$ cat config.mk
export PLATFORM = asap7
export DESIGN_NAME = projectile_ctl
export DESIGN_NICKNAME = d
export VERILOG_FILES = /design/src/rtl/projectile_ctl.sv
export SDC_FILE = /design/constraint.sdc
export NUM_CORES = 1
export LEC_CHECK = 0
export ABC_AREA = 1
export CORE_MARGIN = 1.2
export CORE_UTILIZATION = 60
export CORNER = BC
export CTS_CLUSTER_DIAMETER = 20
export DETAILED_ROUTE_END_ITERATION = 10
export DONT_BUFFER_PORTS = 1
export PLACE_DENSITY = 0.81
export SLEW_MARGIN = 20
export SYNTH_ARGS = -nofsm -noshare
export SYNTH_HDL_FRONTEND = slang
export SYNTH_SLANG_ARGS = --single-unit
$ cat constraint.sdc
# times in ps, capacitances in fF
create_clock -name clk -period 840 [get_ports clk]
set_clock_uncertainty 5 [all_clocks]
set_input_delay 126 -clock clk [delete_from_list [all_inputs] [get_ports clk]]
set_output_delay 126 -clock clk [all_outputs]
set_load 0.5 [all_outputs]
$ cat src/rtl/projectile_ctl.sv
// Per-turn projectile flight engine: fixed-point ballistic step per frame, hit/miss detection,
// impact hold and next_turn handoff. Define WIND_DRIFT_EN to let the wind value drift vx.
module projectile_ctl #(
  parameter int unsigned FRAC_BITS   = 4,
  parameter int unsigned GRAVITY     = 2,
  parameter int unsigned WIND_SHIFT  = 3,
  parameter int unsigned GROUND_Y    = 600,
  parameter int unsigned SCREEN_W    = 1024,
  parameter int unsigned HOLD_FRAMES = 30,
  parameter int unsigned MAX_FRAMES  = 255
) (
  input  logic        clk,
  input  logic        rst,
  input  logic        frame_tick,
  input  logic        fire,
  input  logic        dir,
  input  logic [10:0] start_x,
  input  logic [10:0] start_y,
  input  logic [7:0]  vx0,
  input  logic [7:0]  vy0,
  input  logic [6:0]  wind,
  input  logic [10:0] tgt_x_min,
  input  logic [10:0] tgt_x_max,
  input  logic [10:0] tgt_y_min,
  input  logic [10:0] tgt_y_max,
  output logic [10:0] proj_x,
  output logic [10:0] proj_y,
  output logic        proj_active,
  output logic        impact,
  output logic        hit,
  output logic        miss,
  output logic        next_turn
);

  localparam int PW    = 12 + FRAC_BITS;
  localparam int IW    = PW + 1 - FRAC_BITS;
  localparam int CntW  = $clog2(MAX_FRAMES + 1);
  localparam int HoldW = $clog2(HOLD_FRAMES + 1);

  localparam logic signed [IW-1:0] GroundI   = IW'(GROUND_Y);
  localparam logic signed [IW-1:0] ScreenI   = IW'(SCREEN_W);
  localparam logic signed [PW-1:0] GroundFix = PW'(GROUND_Y * (2 ** FRAC_BITS));
  localparam logic signed [11:0]   GravV     = 12'(GRAVITY);

  typedef enum logic [1:0] {StIdle, StFlight, StHold} state_e;

  state_e                 state_q, state_d;
  logic signed [PW-1:0]   px_q, px_d, py_q, py_d;
  logic signed [11:0]     vx_q, vx_d, vy_q, vy_d;
  logic signed [7:0]      wind_acc_q, wind_acc_d;
  logic [CntW-1:0]        frame_cnt_q, frame_cnt_d;
  logic [HoldW-1:0]       hold_cnt_q, hold_cnt_d;
  logic                   hit_q, hit_d, miss_q, miss_d, next_turn_q, next_turn_d;

  logic signed [PW:0]     px_nxt, py_nxt;
  logic signed [IW-1:0]   x_int, y_int;
  logic signed [11:0]     vx_mag, vy_mag, wind_ext;
  logic                   in_box, off_screen;

  // Velocities clamp symmetrically so a runaway wind/gravity cannot wrap the sign.
  function automatic logic signed [11:0] sat_add(input logic signed [11:0] a,
                                                 input logic signed [11:0] b);
    logic signed [12:0] s;
    s = $signed({a[11], a}) + $signed({b[11], b});
    if (s > 13'sd2047) begin
      return 12'sd2047;
    end else if (s < -13'sd2047) begin
      return -12'sd2047;
    end
    return s[11:0];
  endfunction

`ifdef WIND_DRIFT_EN
  logic signed [7:0] wind_off;
  assign wind_off = $signed({1'b0, wind}) - 8'sd50;
  assign wind_acc_d = (state_q == StIdle && fire) ? (wind_off >>> WIND_SHIFT) : wind_acc_q;
`else
  logic unused_wind;
  assign unused_wind = ^wind;
  assign wind_acc_d  = '0;
`endif

  assign vx_mag   = $signed({4'b0000, vx0});
  assign vy_mag   = $signed({4'b0000, vy0});
  assign wind_ext = {{4{wind_acc_q[7]}}, wind_acc_q};

  // One bit of headroom so the screen/ground tests see the true sum before truncation.
  assign px_nxt = $signed({px_q[PW-1], px_q}) + $signed({{(PW-11){vx_q[11]}}, vx_q});
  assign py_nxt = $signed({py_q[PW-1], py_q}) + $signed({{(PW-11){vy_q[11]}}, vy_q});
  assign x_int  = $signed(px_nxt[PW:FRAC_BITS]);
  assign y_int  = $signed(py_nxt[PW:FRAC_BITS]);

  assign in_box = (x_int >= $signed({2'b00, tgt_x_min})) && (x_int <= $signed({2'b00, tgt_x_max}))
               && (y_int >= $signed({2'b00, tgt_y_min})) && (y_int <= $signed({2'b00, tgt_y_max}));
  assign off_screen = (x_int < 0) || (x_int >= ScreenI);

  always_comb begin
    state_d     = state_q;
    px_d        = px_q;
    py_d        = py_q;
    vx_d        = vx_q;
    vy_d        = vy_q;
    frame_cnt_d = frame_cnt_q;
    hold_cnt_d  = hold_cnt_q;
    hit_d       = 1'b0;
    miss_d      = 1'b0;
    next_turn_d = 1'b0;
    unique case (state_q)
      StIdle: begin
        if (fire) begin
          px_d        = $signed({1'b0, start_x, {FRAC_BITS{1'b0}}});
          py_d        = $signed({1'b0, start_y, {FRAC_BITS{1'b0}}});
          vx_d        = dir ? -vx_mag : vx_mag;
          vy_d        = -vy_mag;
          frame_cnt_d = '0;
          state_d     = StFlight;
        end
      end
      StFlight: begin
        if (frame_tick) begin
          px_d        = px_nxt[PW-1:0];
          py_d        = py_nxt[PW-1:0];
          vx_d        = sat_add(vx_q, wind_ext);
          vy_d        = sat_add(vy_q, GravV);
          frame_cnt_d = frame_cnt_q + 1'b1;
          hold_cnt_d  = '0;
          if (in_box) begin
            hit_d   = 1'b1;
            state_d = StHold;
          end else if (y_int >= GroundI) begin
            miss_d  = 1'b1;
            py_d    = GroundFix;
            state_d = StHold;
          end else if (off_screen || frame_cnt_d == CntW'(MAX_FRAMES)) begin
            miss_d  = 1'b1;
            state_d = StHold;
          end
        end
      end
      StHold: begin
        if (frame_tick) begin
          if (hold_cnt_q == HoldW'(HOLD_FRAMES - 1)) begin
            next_turn_d = 1'b1;
            hold_cnt_d  = '0;
            state_d     = StIdle;
          end else begin
            hold_cnt_d = hold_cnt_q + 1'b1;
          end
        end
      end
      default: state_d = StIdle;
    endcase
  end

  always_ff @(posedge clk) begin
    if (rst) begin
      state_q     <= StIdle;
      px_q        <= '0;
      py_q        <= '0;
      vx_q        <= '0;
      vy_q        <= '0;
      wind_acc_q  <= '0;
      frame_cnt_q <= '0;
      hold_cnt_q  <= '0;
      hit_q       <= 1'b0;
      miss_q      <= 1'b0;
      next_turn_q <= 1'b0;
    end else begin
      state_q     <= state_d;
      px_q        <= px_d;
      py_q        <= py_d;
      vx_q        <= vx_d;
      vy_q        <= vy_d;
      wind_acc_q  <= wind_acc_d;
      frame_cnt_q <= frame_cnt_d;
      hold_cnt_q  <= hold_cnt_d;
      hit_q       <= hit_d;
      miss_q      <= miss_d;
      next_turn_q <= next_turn_d;
    end
  end

  assign proj_x      = px_q[FRAC_BITS +: 11];
  assign proj_y      = py_q[FRAC_BITS +: 11];
  assign proj_active = (state_q == StFlight);
  assign impact      = (state_q == StHold);
  assign hit         = hit_q;
  assign miss        = miss_q;
  assign next_turn   = next_turn_q;

endmodule
-- Yosys cells after proc, flatten, opt, wreduce, memory -nomap -nowiden
Cells that the tools add are included.
- input bits: 94
- word-level logic and storage cells: 104
- flip-flop bits (word level): 74
- output and inout bits: 27
- reductions and logical operators: 15
- $lt $le $gt $ge: 11
- mux-type cells: 48
- $add $sub $neg: 7
- equality and inequality tests: 10
- bitwise logic cells: 3
- operators with widths (cell ; count):
    2-to-1 mux 12 bit ; 11
    2-to-1 mux 16 bit ; 6
    case mux 16 bit (2 select lines) ; 2
    case mux 12 bit (2 select lines) ; 2
    adder 16 x 12 -> 17 bit ; 2
    >= comparator 13 x 12 -> 1 bit ; 2
    <= comparator 13 x 12 -> 1 bit ; 2
    negation 8 -> 12 bit ; 2
    2-to-1 mux 8 bit ; 2
    case mux 8 bit (2 select lines) ; 1
    2-to-1 mux 5 bit ; 3
    2-to-1 mux 2 bit ; 7
    adder 12 x 3 -> 13 bit, second input constant ; 1
    >= comparator 13 x 11 -> 1 bit, second input constant ; 1
    >= comparator 13 x 12 -> 1 bit, second input constant ; 1
    greater-than comparator 13 x 12 -> 1 bit, second input constant ; 1
    less-than comparator 13 x 1 -> 1 bit, second input constant ; 1
    less-than comparator 13 x 12 -> 1 bit, second input constant ; 1
    greater-than comparator 12 bit, second input constant ; 1
    less-than comparator 12 bit, second input constant ; 1
    2-to-1 mux 1 bit ; 12
    case mux 5 bit (2 select lines) ; 1
    adder 8 x 1 -> 8 bit, second input constant ; 1
    equality test 8 bit, second input constant ; 1
    19 further kinds ; 29

-- Logic depth before layout (Yosys ltp)
Gate-level depths: netlist of run 1.
- word-level depth: 9
- depth in mapped cells: 23
- depth with buffers taken out: 22

-- Worst setup path before layout of run 1
No wires, ideal clock.
- kind: reg-to-reg
- start point: register vx_q[11]
- end point: register py_q[11]
- library setup time: 11.5 ps
- path buffers: 1
- setup slack: 397.1 ps
- clock period less this slack: 442.9 ps
- cell stages (with the launch flop): 23
- arrival time: 426.4 ps
- required time: 823.5 ps
- cell sequence: DFFHQNx1 > BUFx4f > XNOR2x2 > INVx2 > NAND2x2 > NOR2x2 > NAND3x1 > INVx2 > OAI21x1 > OA21x2 > MAJx2 > FAx1 > NOR2x1 > OAI21x1 > NOR3x1 > NAND3x1 > OAI21x1 > OAI21x1 > NOR3x2 > NAND2x2 > NAND2x2 > NAND2x1 > AOI21x1
- cells in the longest elaborated chain, start to end: 8
- elaborated cells on any way between the ends: 9
- ends and longest elaborated chain (item ; RTL line ; RTL):
    start: declaration ; 49 ; logic signed [11:0] vx_q, vx_d, vy_q, vy_d;
    start signal: assignment ; 172 ; vx_q <= vx_d;
    adder 16 x 12 -> 17 bit (*) ; 88 ; assign px_nxt = $signed({px_q[PW-1], px_q}) + $signed({{(PW-11){vx_q[11]}}, vx_q});
    >= comparator 13 x 12 -> 1 bit or <= comparator 13 x 12 -> 1 bit (tied branches) ; 93 ; assign in_box = (x_int >= $signed({2'b00, tgt_x_min})) && (x_int <= $signed({2'b00, tgt_x_max}))
    logical AND 1 bit (*) ; 93 ;
    logical AND 1 bit (*) (2 in a row) ; 94 ; && (y_int >= $signed({2'b00, tgt_y_min})) && (y_int <= $signed({2'b00, tgt_y_max}));
    2-to-1 mux 16 bit (*) ; 127 ; if (in_box) begin
    2-to-1 mux 16 bit (*) ; 120 ; if (frame_tick) begin
    case mux 16 bit (2 select lines) (*) ; 108 ; unique case (state_q)
    end signal: assignment ; 171 ; py_q <= py_d;
    end: declaration ; 48 ; logic signed [PW-1:0] px_q, px_d, py_q, py_d;
Mark *: on every way between the ends. The rest lies on a longest branch, timed or not. The select of a mux whose other input is x is not followed.
A chain may end at the register's enable or synchronous reset.

-- Worst setup path in the final report of run 1
- start point: register vx_q[11]
- end point: register py_q[0]
The elaborated chain is that of the path after synthesis.

==> run_results.csv, run 1 <==
group,metric,value,unit
routing,m4WireLength,301,µm
outcome,outcome,"complete, no violations",
placed_design,portBuffers,0,
placed_design,post-place-cells,1166,
cts,clockRootBuffer,"BUFx4",
yosys,async_reset_ff_share,0,%
yosys,post-synth-top-area-cell,"DFFHQNx1",
cells_and_area,final_nets,1169,
placed_design,dpl.hpwl,2020,µm
die,top_level_ports,121,
timing,fin_crit_sh,60.3,%
yosys,ys_types,44,
cts,cts_tree,"done",
routing,postRouteAntennaNets,0,
cts,clk_transition_reported_paths,16,ps
cells_and_area,final_cells,1180,
min_path,hold_class,"register to register",
setup_path,path_max_fanout,9,
cells_and_area,final_area,122,µm²
routing,drt-m2-wl,902,µm
cts,cts.htree.levels,3,
global_route,grt_use_total,10.4,%
global_route,grt_max_degree,38,
timing,rsz0062_at_grt,"no",
yosys,syn_nets,1207,
cts,clkSinkCount,72,
timing,setup_viol,0,
yosys,synth-xor-area-share,9.87,%
setup_path,critPathRequiredTime,879,ps
routing,vias_per_cell,7.33,
placed_design,place.gp.congestion,0.581,
timing,drv_slew,0,
cells_and_area,multi_input_area,87.3,µm²
cts,cts_resized,0,
cells_and_area,fillers,1100,
routing,totalWireLength,2410,µm
timing,timing.final.crit_period,506,ps
setup_path,arrival,545,ps
setup_path,path_class,"register to register",
yosys,synth_warnings,1,
yosys,ys_ff_latch,72,
global_route,grt_pass1_vias,7784,
cts,cts-buffers-inserted,9,
routing,m3RoutedLength,1110,µm
yosys,syn_inst,1111,
cts,clk-insertion-delay-late,46,ps
yosys,yosys.area_share.simple,30.8,%
power,power,984,µW
global_route,grt_pass1_wl,3780,µm
power,ir_worst_vdd,2.00,mV
routing,routed.top_layer,"M5",
timing,hold_violations,0,
routing,dr.first_iter.drc_count,116,
global_route,grt_overflow,0,
timing,worst_slew_pin_slew,204,ps
routing,vias,8653,
die,dieHeight,16.6,µm
die,core,199,µm²
die,die_width,16.6,µm
run,max_cap_violations,0,
power,leakage,0.0756,µW
cells_and_area,final_util,61.2,%
cells_and_area,final_layout_size_suffix_gt1_share,18.4,%
yosys,synth_compound_area_share,30.2,%
timing,timing.fmax,1980,MHz
cells_and_area,area_growth,0.361,%
cts,clockBufferDepth,2,
timing,finalSetupTns,0,ps
routing,firstDrtPassIters,4,
setup_path,cp-start-kind,"register",
cells_and_area,seq_area,21.0,µm²
setup_path,end_kind,"register",
cells_and_area,n_antenna_cell,0,
yosys,synth_seq_area_share,17.3,%
routing,post-route-drc-count,0,
routing,wire_per_inst,2.04,µm
cts,ctsHoldBuffers,0,
timing,max_slew_margin,36.3,%
yosys,syn_area_per_cell,0.109,µm²
yosys,synthesis.area,121,µm²
cts,post-cts-setup-buffers,0,
yosys,synthTopCellsByArea,"DFFHQNx1 (17%), NAND2x1 (9.3%), AOI21x1 (9.2%)",
yosys,synth.top_cell.area_share,17.3,%
yosys,synth_ff_type,"DFFHQNx1",
yosys,synth_comb_area_leader,"simple AND/OR/NAND/NOR gates",
die,num_rows,52,
placed_design,post_dp_cell_area,120,µm²
power,power_density,8090,nW/µm²
die,initial_core_util,61.0,%
yosys,synth_fa_ha_area_share,1.20,%
die,die-area,276,µm²
==> final cells by class <==
| cell class | count | area share, % |
|---|---|---|
| inverters | 195 | 7.15 |
| clock buffers | 14 | 1.22 |
| well taps | 104 | 2.49 |
| multi-input cells | 795 | 71.9 |
| flip-flops and latches | 72 | 17.3 |
==> where the power goes <==
group          total [µW]  internal [µW]  switching [µW]  leakage (µW)
logic                 684            270             414        0.0627
registers             215            173            42.0        0.0117
clock network        84.0           40.9            43.1       0.00113
total                 984            484             499        0.0756
==> per-stage QoR <==
stage | hold slack [ps] | setup WS (ps)
CTS | 40.5 | 336
global placement | 40.0 | 314
global route | 41.6 | 315
finish | 40.4 | 334
detailed placement | 39.9 | 309
floorplan | 39.0 | 397
==> cell usage after synthesis (2+ instances only) <==
cell / instances
OR5x1: 4
BUFx6f: 5
OR4x1: 7
XOR2x2: 48
NOR3x1: 12
NAND3x1: 21
BUFx4f: 3
NOR2x2: 9
OAI21x1: 88
AOI22x1: 6
NAND2x2: 9
AO32x1: 16
NOR2x1: 122
AO22x1: 7
OA21x2: 36
AND4x1: 3
NAND2x1: 129
XNOR2x1: 2
OA211x2: 3
AND2x2: 35
AO21x1: 69
BUFx2: 40
MAJx2: 8
FAx1: 2
DFFHQNx1: 72
AND3x1: 24
AOI21x1: 96
OAI22x1: 2
OR2x2: 2
XOR2x1: 4
AOI211x1: 3
INVx1: 185
INVx2: 9
XNOR2x2: 20
==> kinds of logic after synthesis <==
group	after synthesis
buffers and inverters	244
adders and majority gates	10
DFF	72
and+or+nand+nor	381
xor gates and xnor gates	74
AOI/OAI and AO/OA	330
==> flip-flops by register name, indices dropped and copies added, names as in the netlist <==
signal       count
px_q            16
py_q            16
next_turn        1
vx_q            10
frame_cnt_q      8
state_q          2
miss             1
vy_q            12
hold_cnt_q       5
hit              1
==> critical path, cell delays in order, from the launching register on <==
cell      delay, ps
DFFHQNx1         64
XNOR2x2          35
INVx2            14
NAND2x2          13
NOR2x2           12
NAND3x1          25
INVx2            11
OAI21x1          14
OA21x2           18
MAJx2            18
FAx1             74
NOR2x1           40
OAI21x1          14
NOR3x1           12
NAND3x1          13
OAI21x1          10
OAI21x1          15
NOR3x2           15
NAND2x2          23
NAND2x2          25
AO21x2           26
==> worst paths after layout <==
path	slack [ps]	startpoint	endpoint	cells after the start
setup / recovery	334	vx_q[11]	py_q[0]	20
hold / removal	40	hold_cnt_q[1]	hold_cnt_q[1]	2
setup reg to reg	334	vx_q[11]	py_q[0]	20
hold reg to reg	40	hold_cnt_q[1]	hold_cnt_q[1]	2
==> placed cells by master (no fill, tap or decap), drive strengths merged, types with 6 or more instances in the layout <==
| cell type | n |
|---|---|
| AO32 | 16 |
| OA21 | 36 |
| NAND3 | 21 |
| NOR3 | 13 |
| AOI22 | 6 |
| XNOR2 | 22 |
| AO22 | 7 |
| NOR2 | 131 |
| AO21 | 70 |
| OAI21 | 88 |
| AND3 | 24 |
| NAND2 | 138 |
| AOI21 | 96 |
| XOR2 | 52 |
| DFFHQN | 72 |
| INV | 195 |
| MAJ | 8 |
| BUF | 14 |
| OR4 | 7 |
| AND2 | 36 |
==> routing by layer <==
| layer | up-vias | track usage (%) |
|---|---|---|
| M2 | 4585 | 24.1 |
| M3 | 489 | 19.9 |
| M1 | 3491 | - |
| M7 | - | 0 |
| M4 | 88 | 3.81 |
| M6 | 0 | 0 |
| M5 | 0 | 3.01 |
(Power assumes the default switching activity.)
==> run 2, diff against run 1 <==
--- a/config.mk
+++ b/config.mk
@@ -7,12 +7,12 @@
 export LEC_CHECK = 0
 export ABC_AREA = 1
 export CORE_MARGIN = 1.2
-export CORE_UTILIZATION = 60
+export CORE_UTILIZATION = 59
 export CORNER = BC
 export CTS_CLUSTER_DIAMETER = 20
 export DETAILED_ROUTE_END_ITERATION = 10
 export DONT_BUFFER_PORTS = 1
-export PLACE_DENSITY = 0.81
+export PLACE_DENSITY = 0.83
 export SLEW_MARGIN = 20
 export SYNTH_ARGS = -nofsm -noshare
 export SYNTH_HDL_FRONTEND = slang
==> constraint.sdc (replaced) <==
# times in ps, capacitances in fF
create_clock -name clk -period 421 [get_ports clk]
set_clock_uncertainty 5 [all_clocks]
set_input_delay 63.15 -clock clk [delete_from_list [all_inputs] [get_ports clk]]
set_output_delay 63.15 -clock clk [all_outputs]
set_load 0.5 [all_outputs]
==> run 2 against run 1 <==
Net effect: global-route usage grew 0.11 points; setup slack got worse by 320 ps; sequential cell count unchanged; via count is 3.1% higher.
==> run_results.csv, run 2 (synthesis results as in run 1) <==
group,metric,value,unit
placed_design,portBuffers,0,
cells_and_area,final_layout_size_suffix_gt1_share,21.5,%
routing,m3RoutedLength,1150,µm
die,dieHeight,16.7,µm
cts,cts.htree.levels,3,
setup_path,path_buf_inv,5,
routing,post-route-drc-count,0,
routing,vias_per_cell,7.33,
placed_design,dpl.hpwl,2070,µm
routing,totalWireLength,2450,µm
cells_and_area,final_util,62.7,%
setup_path,cp.depth,23,
die,die-area,280,µm²
routing,drt-m2-wl,875,µm
timing,max_slew_margin,65.5,%
routing,m4WireLength,322,µm
die,core,200,µm²
power,ir_worst_vdd,3.94,mV
cells_and_area,final_nets,1204,
min_path,min_path_cells,1,
setup_path,critical_path.top_delay_family,"simple AND/OR/NAND/NOR gates",
setup_path,crit_top_cell,"AOI21x1",
timing,worst_slew_pin_slew,111,ps
cts,clockBufferDepth,2,
placed_design,post-place-cells,1191,
setup_path,crit_chain,"BUFx6f -> XNOR2x1 -> INVx2 -> NAND2x2 -> NOR2x2 -> NAND3x2 -> INVx2 -> OAI21x1 -> OA21x2 -> MAJx2 -> FAx1 -> BUFx3 -> AOI21x1 -> NAND2x1 -> NOR2x1 -> NAND3x1 -> NOR3x1 -> AOI21x1 -> NOR3x2 -> NAND2x2 -> BUFx6f -> AOI21x1 -> OAI21x1",
global_route,grt_use_total,10.5,%
global_route,grt_overflow,0,
placed_design,post_dp_cell_area,123,µm²
setup_path,path_class,"register to register",
routing,postRouteAntennaNets,0,
cts,clk_transition_reported_paths,18,ps
min_path,hp-start,"frame_tick",
routing,vias,8917,
timing,drv_slew,0,
cells_and_area,n_antenna_cell,0,
die,num_rows,52,
setup_path,critPathRequiredTime,453,ps
setup_path,end_kind,"register",
routing,wire_per_inst,2.02,µm
timing,fin_crit_sh,96.1,%
cells_and_area,layout_common_cells,"INVx1 (184), NAND2x1 (128), NOR2x1 (120)",
cells_and_area,final_area,126,µm²
cells_and_area,seq_area,21.0,µm²
die,die_width,16.7,µm
setup_path,path_max_fanout,6,
cells_and_area,layout_commonest_cell,"INVx1",
setup_path,worstSetupStartpoint,"vx_q[10]",
cts,ctsHoldBuffers,0,
cells_and_area,multi_input_area,87.8,µm²
cts,clk-insertion-delay-late,47,ps
min_path,hold_class,"input pin to register",
timing,finalSetupTns,0,ps
routing,firstDrtPassIters,4,
timing,hold_violations,0,
power,leakage,0.0803,µW
setup_path,cp_slowest_stage_delay,40,ps
outcome,outcome,"complete, no violations",
global_route,grt_pass1_wl,3870,µm
cts,clockRootBuffer,"BUFx4",
global_route,grt_max_degree,37,
die,initial_core_util,60.5,%
setup_path,slowest_stage,"DFFHQNx1",
timing,setup_viol,0,
setup_path,reg2reg_depth,23,
cells_and_area,top_regs,"px_q x16, py_q x16, vy_q x12",
setup_path,rr_startpoint,"vx_q[10]",
global_route,grt_pass1_vias,8035,
cts,cts-buffers-inserted,9,
cells_and_area,fillers,1022,
timing,timing.final.crit_period,405,ps
cells_and_area,area_growth,3.68,%
setup_path,cp-start-kind,"register",
routing,dr.first_iter.drc_count,144,
power,power_density,16400,nW/µm²
timing,timing.fmax,2470,MHz
setup_path,arrival,436,ps
cells_and_area,final_cells,1216,
run,max_cap_violations,0,
cts,cts_tree,"done",
cts,clkSinkCount,72,
placed_design,place.gp.congestion,0.593,
die,top_level_ports,121,
==> run 2: changes by cell type in the layout (fill, tap and decap cells not counted), sizes merged <==
cell and delta:
BUF +34, INV +1, NAND2 +1
==> run 2: worst register-to-register path, delay by kind of cell, from the launching register on <==
kind / cells / stage delay (ps)
xor gates and xnor gates: 1 / 19
DFF: 1 / 40
buffers and inverters: 5 / 76
AOI/OAI and AO/OA: 6 / 79
adders and majority gates: 2 / 46
and+or+nand+nor: 9 / 130
==> run 2: cell type report <==
class | count | share of cell area, %
multi-input combinational | 796 | 69.9
sequential | 72 | 16.7
inverter | 195 | 6.95
timing repair buffer | 34 | 2.46
tap | 104 | 2.41
clock buffer | 14 | 1.47
clock inverter | 1 | 0.0581
==> run 2: per-stage QoR <==
step / power (µW) / setup slack [ps] / hold slack [ps]
5_1_grt: 2120 / -0.160 / 5.16
2_1_floorplan: 1730 / -12.5 / 39.0
4_1_cts: 2040 / 2.87 / 7.74
3_5_place_dp: 1840 / 1.18 / 40.0
6_report: 2050 / 16.3 / 8.59
3_3_place_gp: 1830 / 3.98 / 40.0
==> run 2: where the power goes <==
part / leakage (µW) / internal (µW) / switching [µW]
clock network: 0.00159 / 111 / 93.6
logic: 0.0670 / 573 / 857
registers: 0.0117 / 346 / 73.7
total: 0.0803 / 1030 / 1020
==> run 2: what timing repair did <==
| item | CTS | global route |
|---|---|---|
| endpoints found under the setup margin | 0 | 16 |
| setup buffers | 0 | 9 |
| resized for setup | 0 | 5 |
==> run 2: layer usage <==
metal / part of all wire, % / global-route usage, %
M7: 0 / 0
M6: 0 / 0
M5: 4.4 / 3.23
M4: 13 / 3.28
M3: 47 / 20.4
M2: 36 / 24.4
==> run 2: worst paths after layout <==
kind / end / slack [ps]
max: py_q[7] / 16
min: next_turn / 9
max reg2reg: py_q[7] / 16
min reg2reg: hold_cnt_q[1] / 41
==> run 3, diff against run 2 <==
==> constraint.sdc (replaced) <==
# times in ps, capacitances in fF
create_clock -name clk -period 421 [get_ports clk]
set_clock_uncertainty 5 [all_clocks]
set_input_delay 84.2 -clock clk [delete_from_list [all_inputs] [get_ports clk]]
set_output_delay 84.2 -clock clk [all_outputs]
set_load 5 [all_outputs]
==> run 3 against run 2 <==
Net effect: setup slack got worse by 4.3 ps; global-route usage rose by 0.072 points; count of clock-buffer cells in the layout rose by 1; via count fell by 0.34%; first-iteration DRC count rose by 22%; sequential cell count did not move; hold slack improved by 19 ps; clock power fell by 6%; register-to-register slack got worse by 4 ps; sequential share of layout area rose by 0.055 points; die area did not move; core utilization fell by 0.12 points; largest cell class unchanged.
==> run_results.csv, run 3 (synthesis results as in run 1) <==
group,metric,value,unit
cts,clk_transition_reported_paths,18,ps
routing,m3RoutedLength,1150,µm
setup_path,rr_startpoint,"vx_q[10]",
setup_path,path_class,"register to register",
timing,fin_crit_sh,97.1,%
timing,drv_slew,0,
placed_design,portBuffers,0,
cts,clk-insertion-delay-late,47,ps
die,die-area,280,µm²
timing,timing.fmax,2450,MHz
global_route,grt_use_total,10.6,%
placed_design,place.gp.congestion,0.595,
setup_path,rrSetupSlack,12,ps
die,dieHeight,16.7,µm
cts,ctsHoldBuffers,0,
timing,hold_violations,0,
cells_and_area,final_area,125,µm²
setup_path,arrival,439,ps
power,leakage,0.0798,µW
routing,vias_per_cell,7.31,
cts,clockRootBuffer,"BUFx4",
timing,max_slew_margin,64.6,%
die,num_rows,52,
cts,cts.htree.levels,3,
setup_path,cp-start-kind,"register",
cts,cts_tree,"done",
power,power_density,16600,nW/µm²
cells_and_area,final_nets,1202,
timing,worst_slew_pin_slew,113,ps
setup_path,reg2reg_to,"py_q[7]",
cts,clkSinkCount,72,
timing,setup_viol,0,
setup_path,reg2reg_depth,23,
min_path,hold_class,"input pin to register",
timing,hold_slack,27.8,ps
routing,totalWireLength,2470,µm
routing,m4WireLength,333,µm
cells_and_area,layout_commonest_cell,"INVx1",
die,top_level_ports,121,
setup_path,path_max_fanout,5,
routing,dr.first_iter.drc_count,175,
power,ir_worst_vdd,3.91,mV
min_path,hp-start,"rst",
global_route,grt_pass1_vias,8211,
routing,drt-m2-wl,890,µm
global_route,grt_overflow,0,
cells_and_area,area_growth,3.49,%
routing,postRouteAntennaNets,0,
run,max_cap_violations,0,
die,die_width,16.7,µm
routing,wire_per_inst,2.03,µm
placed_design,dpl.hpwl,2070,µm
routing,post-route-drc-count,0,
outcome,outcome,"complete, no violations",
cts,cts-buffers-inserted,9,
routing,firstDrtPassIters,4,
setup_path,end_kind,"register",
setup_path,critPathRequiredTime,451,ps
global_route,grt_pass1_wl,3900,µm
cells_and_area,n_antenna_cell,0,
cts,clockBufferDepth,2,
cells_and_area,top_regs,"px_q x16, py_q x16, vy_q x12",
cells_and_area,layout_common_cells,"INVx1 (184), NAND2x1 (128), NOR2x1 (120)",
cells_and_area,final_layout_size_suffix_gt1_share,21.6,%
min_path,min_to,"vx_q[5]",
timing,timing.final.crit_period,409,ps
min_path,min_path_cells,1,
placed_design,post_dp_cell_area,123,µm²
die,initial_core_util,60.5,%
routing,vias,8887,
die,core,200,µm²
global_route,grt_max_degree,37,
run 3: repair_timing:
item,in CTS,in global routing
setup buffers,0,5
endpoints found under the setup margin,0,15
gates resized for setup,0,8
run 3: stage by stage:
| stage | std cells | util [%] | TNS [ps] | setup WS (ps) | power [µW] |
|---|---|---|---|---|---|
| after global routing | 1215 | 62.6 | -1.59 | -1.01 | 2160 |
| after CTS | 1209 | 62.2 | 0 | 2.05 | 2070 |
| after detailed placement | 1193 | 61.3 | 0 | 0.283 | 1880 |
| after floorplan | 1111 | - | -138 | -12.5 | 1770 |
| final | 1215 | 62.6 | 0 | 12.1 | 2090 |
| after global placement | 1193 | 61.3 | 0 | 3.52 | 1860 |
run 3: where the power goes:
part | switching (µW) | internal, µW | total (µW)
clock | 91.2 | 101 | 193
sequential | 75.8 | 346 | 422
combinational | 896 | 576 | 1470
run 3: cell type report:
type                    count  area, µm²
clock inverters             1     0.0729
flip-flops and latches     72       21.0
fillers                  1089       74.8
well taps                 104       3.03
repair buffers             32       2.92
multi-input cells         796       87.8
inverters                 195       8.73
clock buffers              15       1.76
run 3: worst max-delay path by stage:
stage                  start      end  slack, ps
global route        vx_q[10]  py_q[7]         -1
finish              vx_q[10]  py_q[7]         12
CTS                 vx_q[10]  py_q[7]          2
floorplan           vx_q[11]  py_q[2]        -12
detailed placement  vx_q[10]  py_q[2]        0.3
global placement    vx_q[10]  py_q[3]          4
run 3: worst max-delay path: stages, from the launching register on:
cell      delay (ps)
DFFHQNx2          52
BUFx6f            17
NOR2x1             9
AO21x1            19
INVx1             10
NOR2x1            11
INVx1             10
NAND3x1           11
OAI21x1           12
OA21x2            17
MAJx2             19
FAx1              27
BUFx3             21
AOI21x1            9
NAND2x1           10
NOR2x1            12
NAND3x1           15
NOR3x1            12
AOI21x1           20
NOR3x2            15
NAND2x2           18
BUFx6f            18
AOI21x1            8
OAI21x1           11
run 3: per-layer routing:
layer / up-vias / GRT usage, % / share of wire (%)
M7: - / 0 / 0
M6: 0 / 0 / 0
M5: 0 / 2.94 / 4.1
M4: 94 / 3.53 / 13
M3: 559 / 20.6 / 46
M2: 4674 / 24.6 / 36
M1: 3560 / - / -
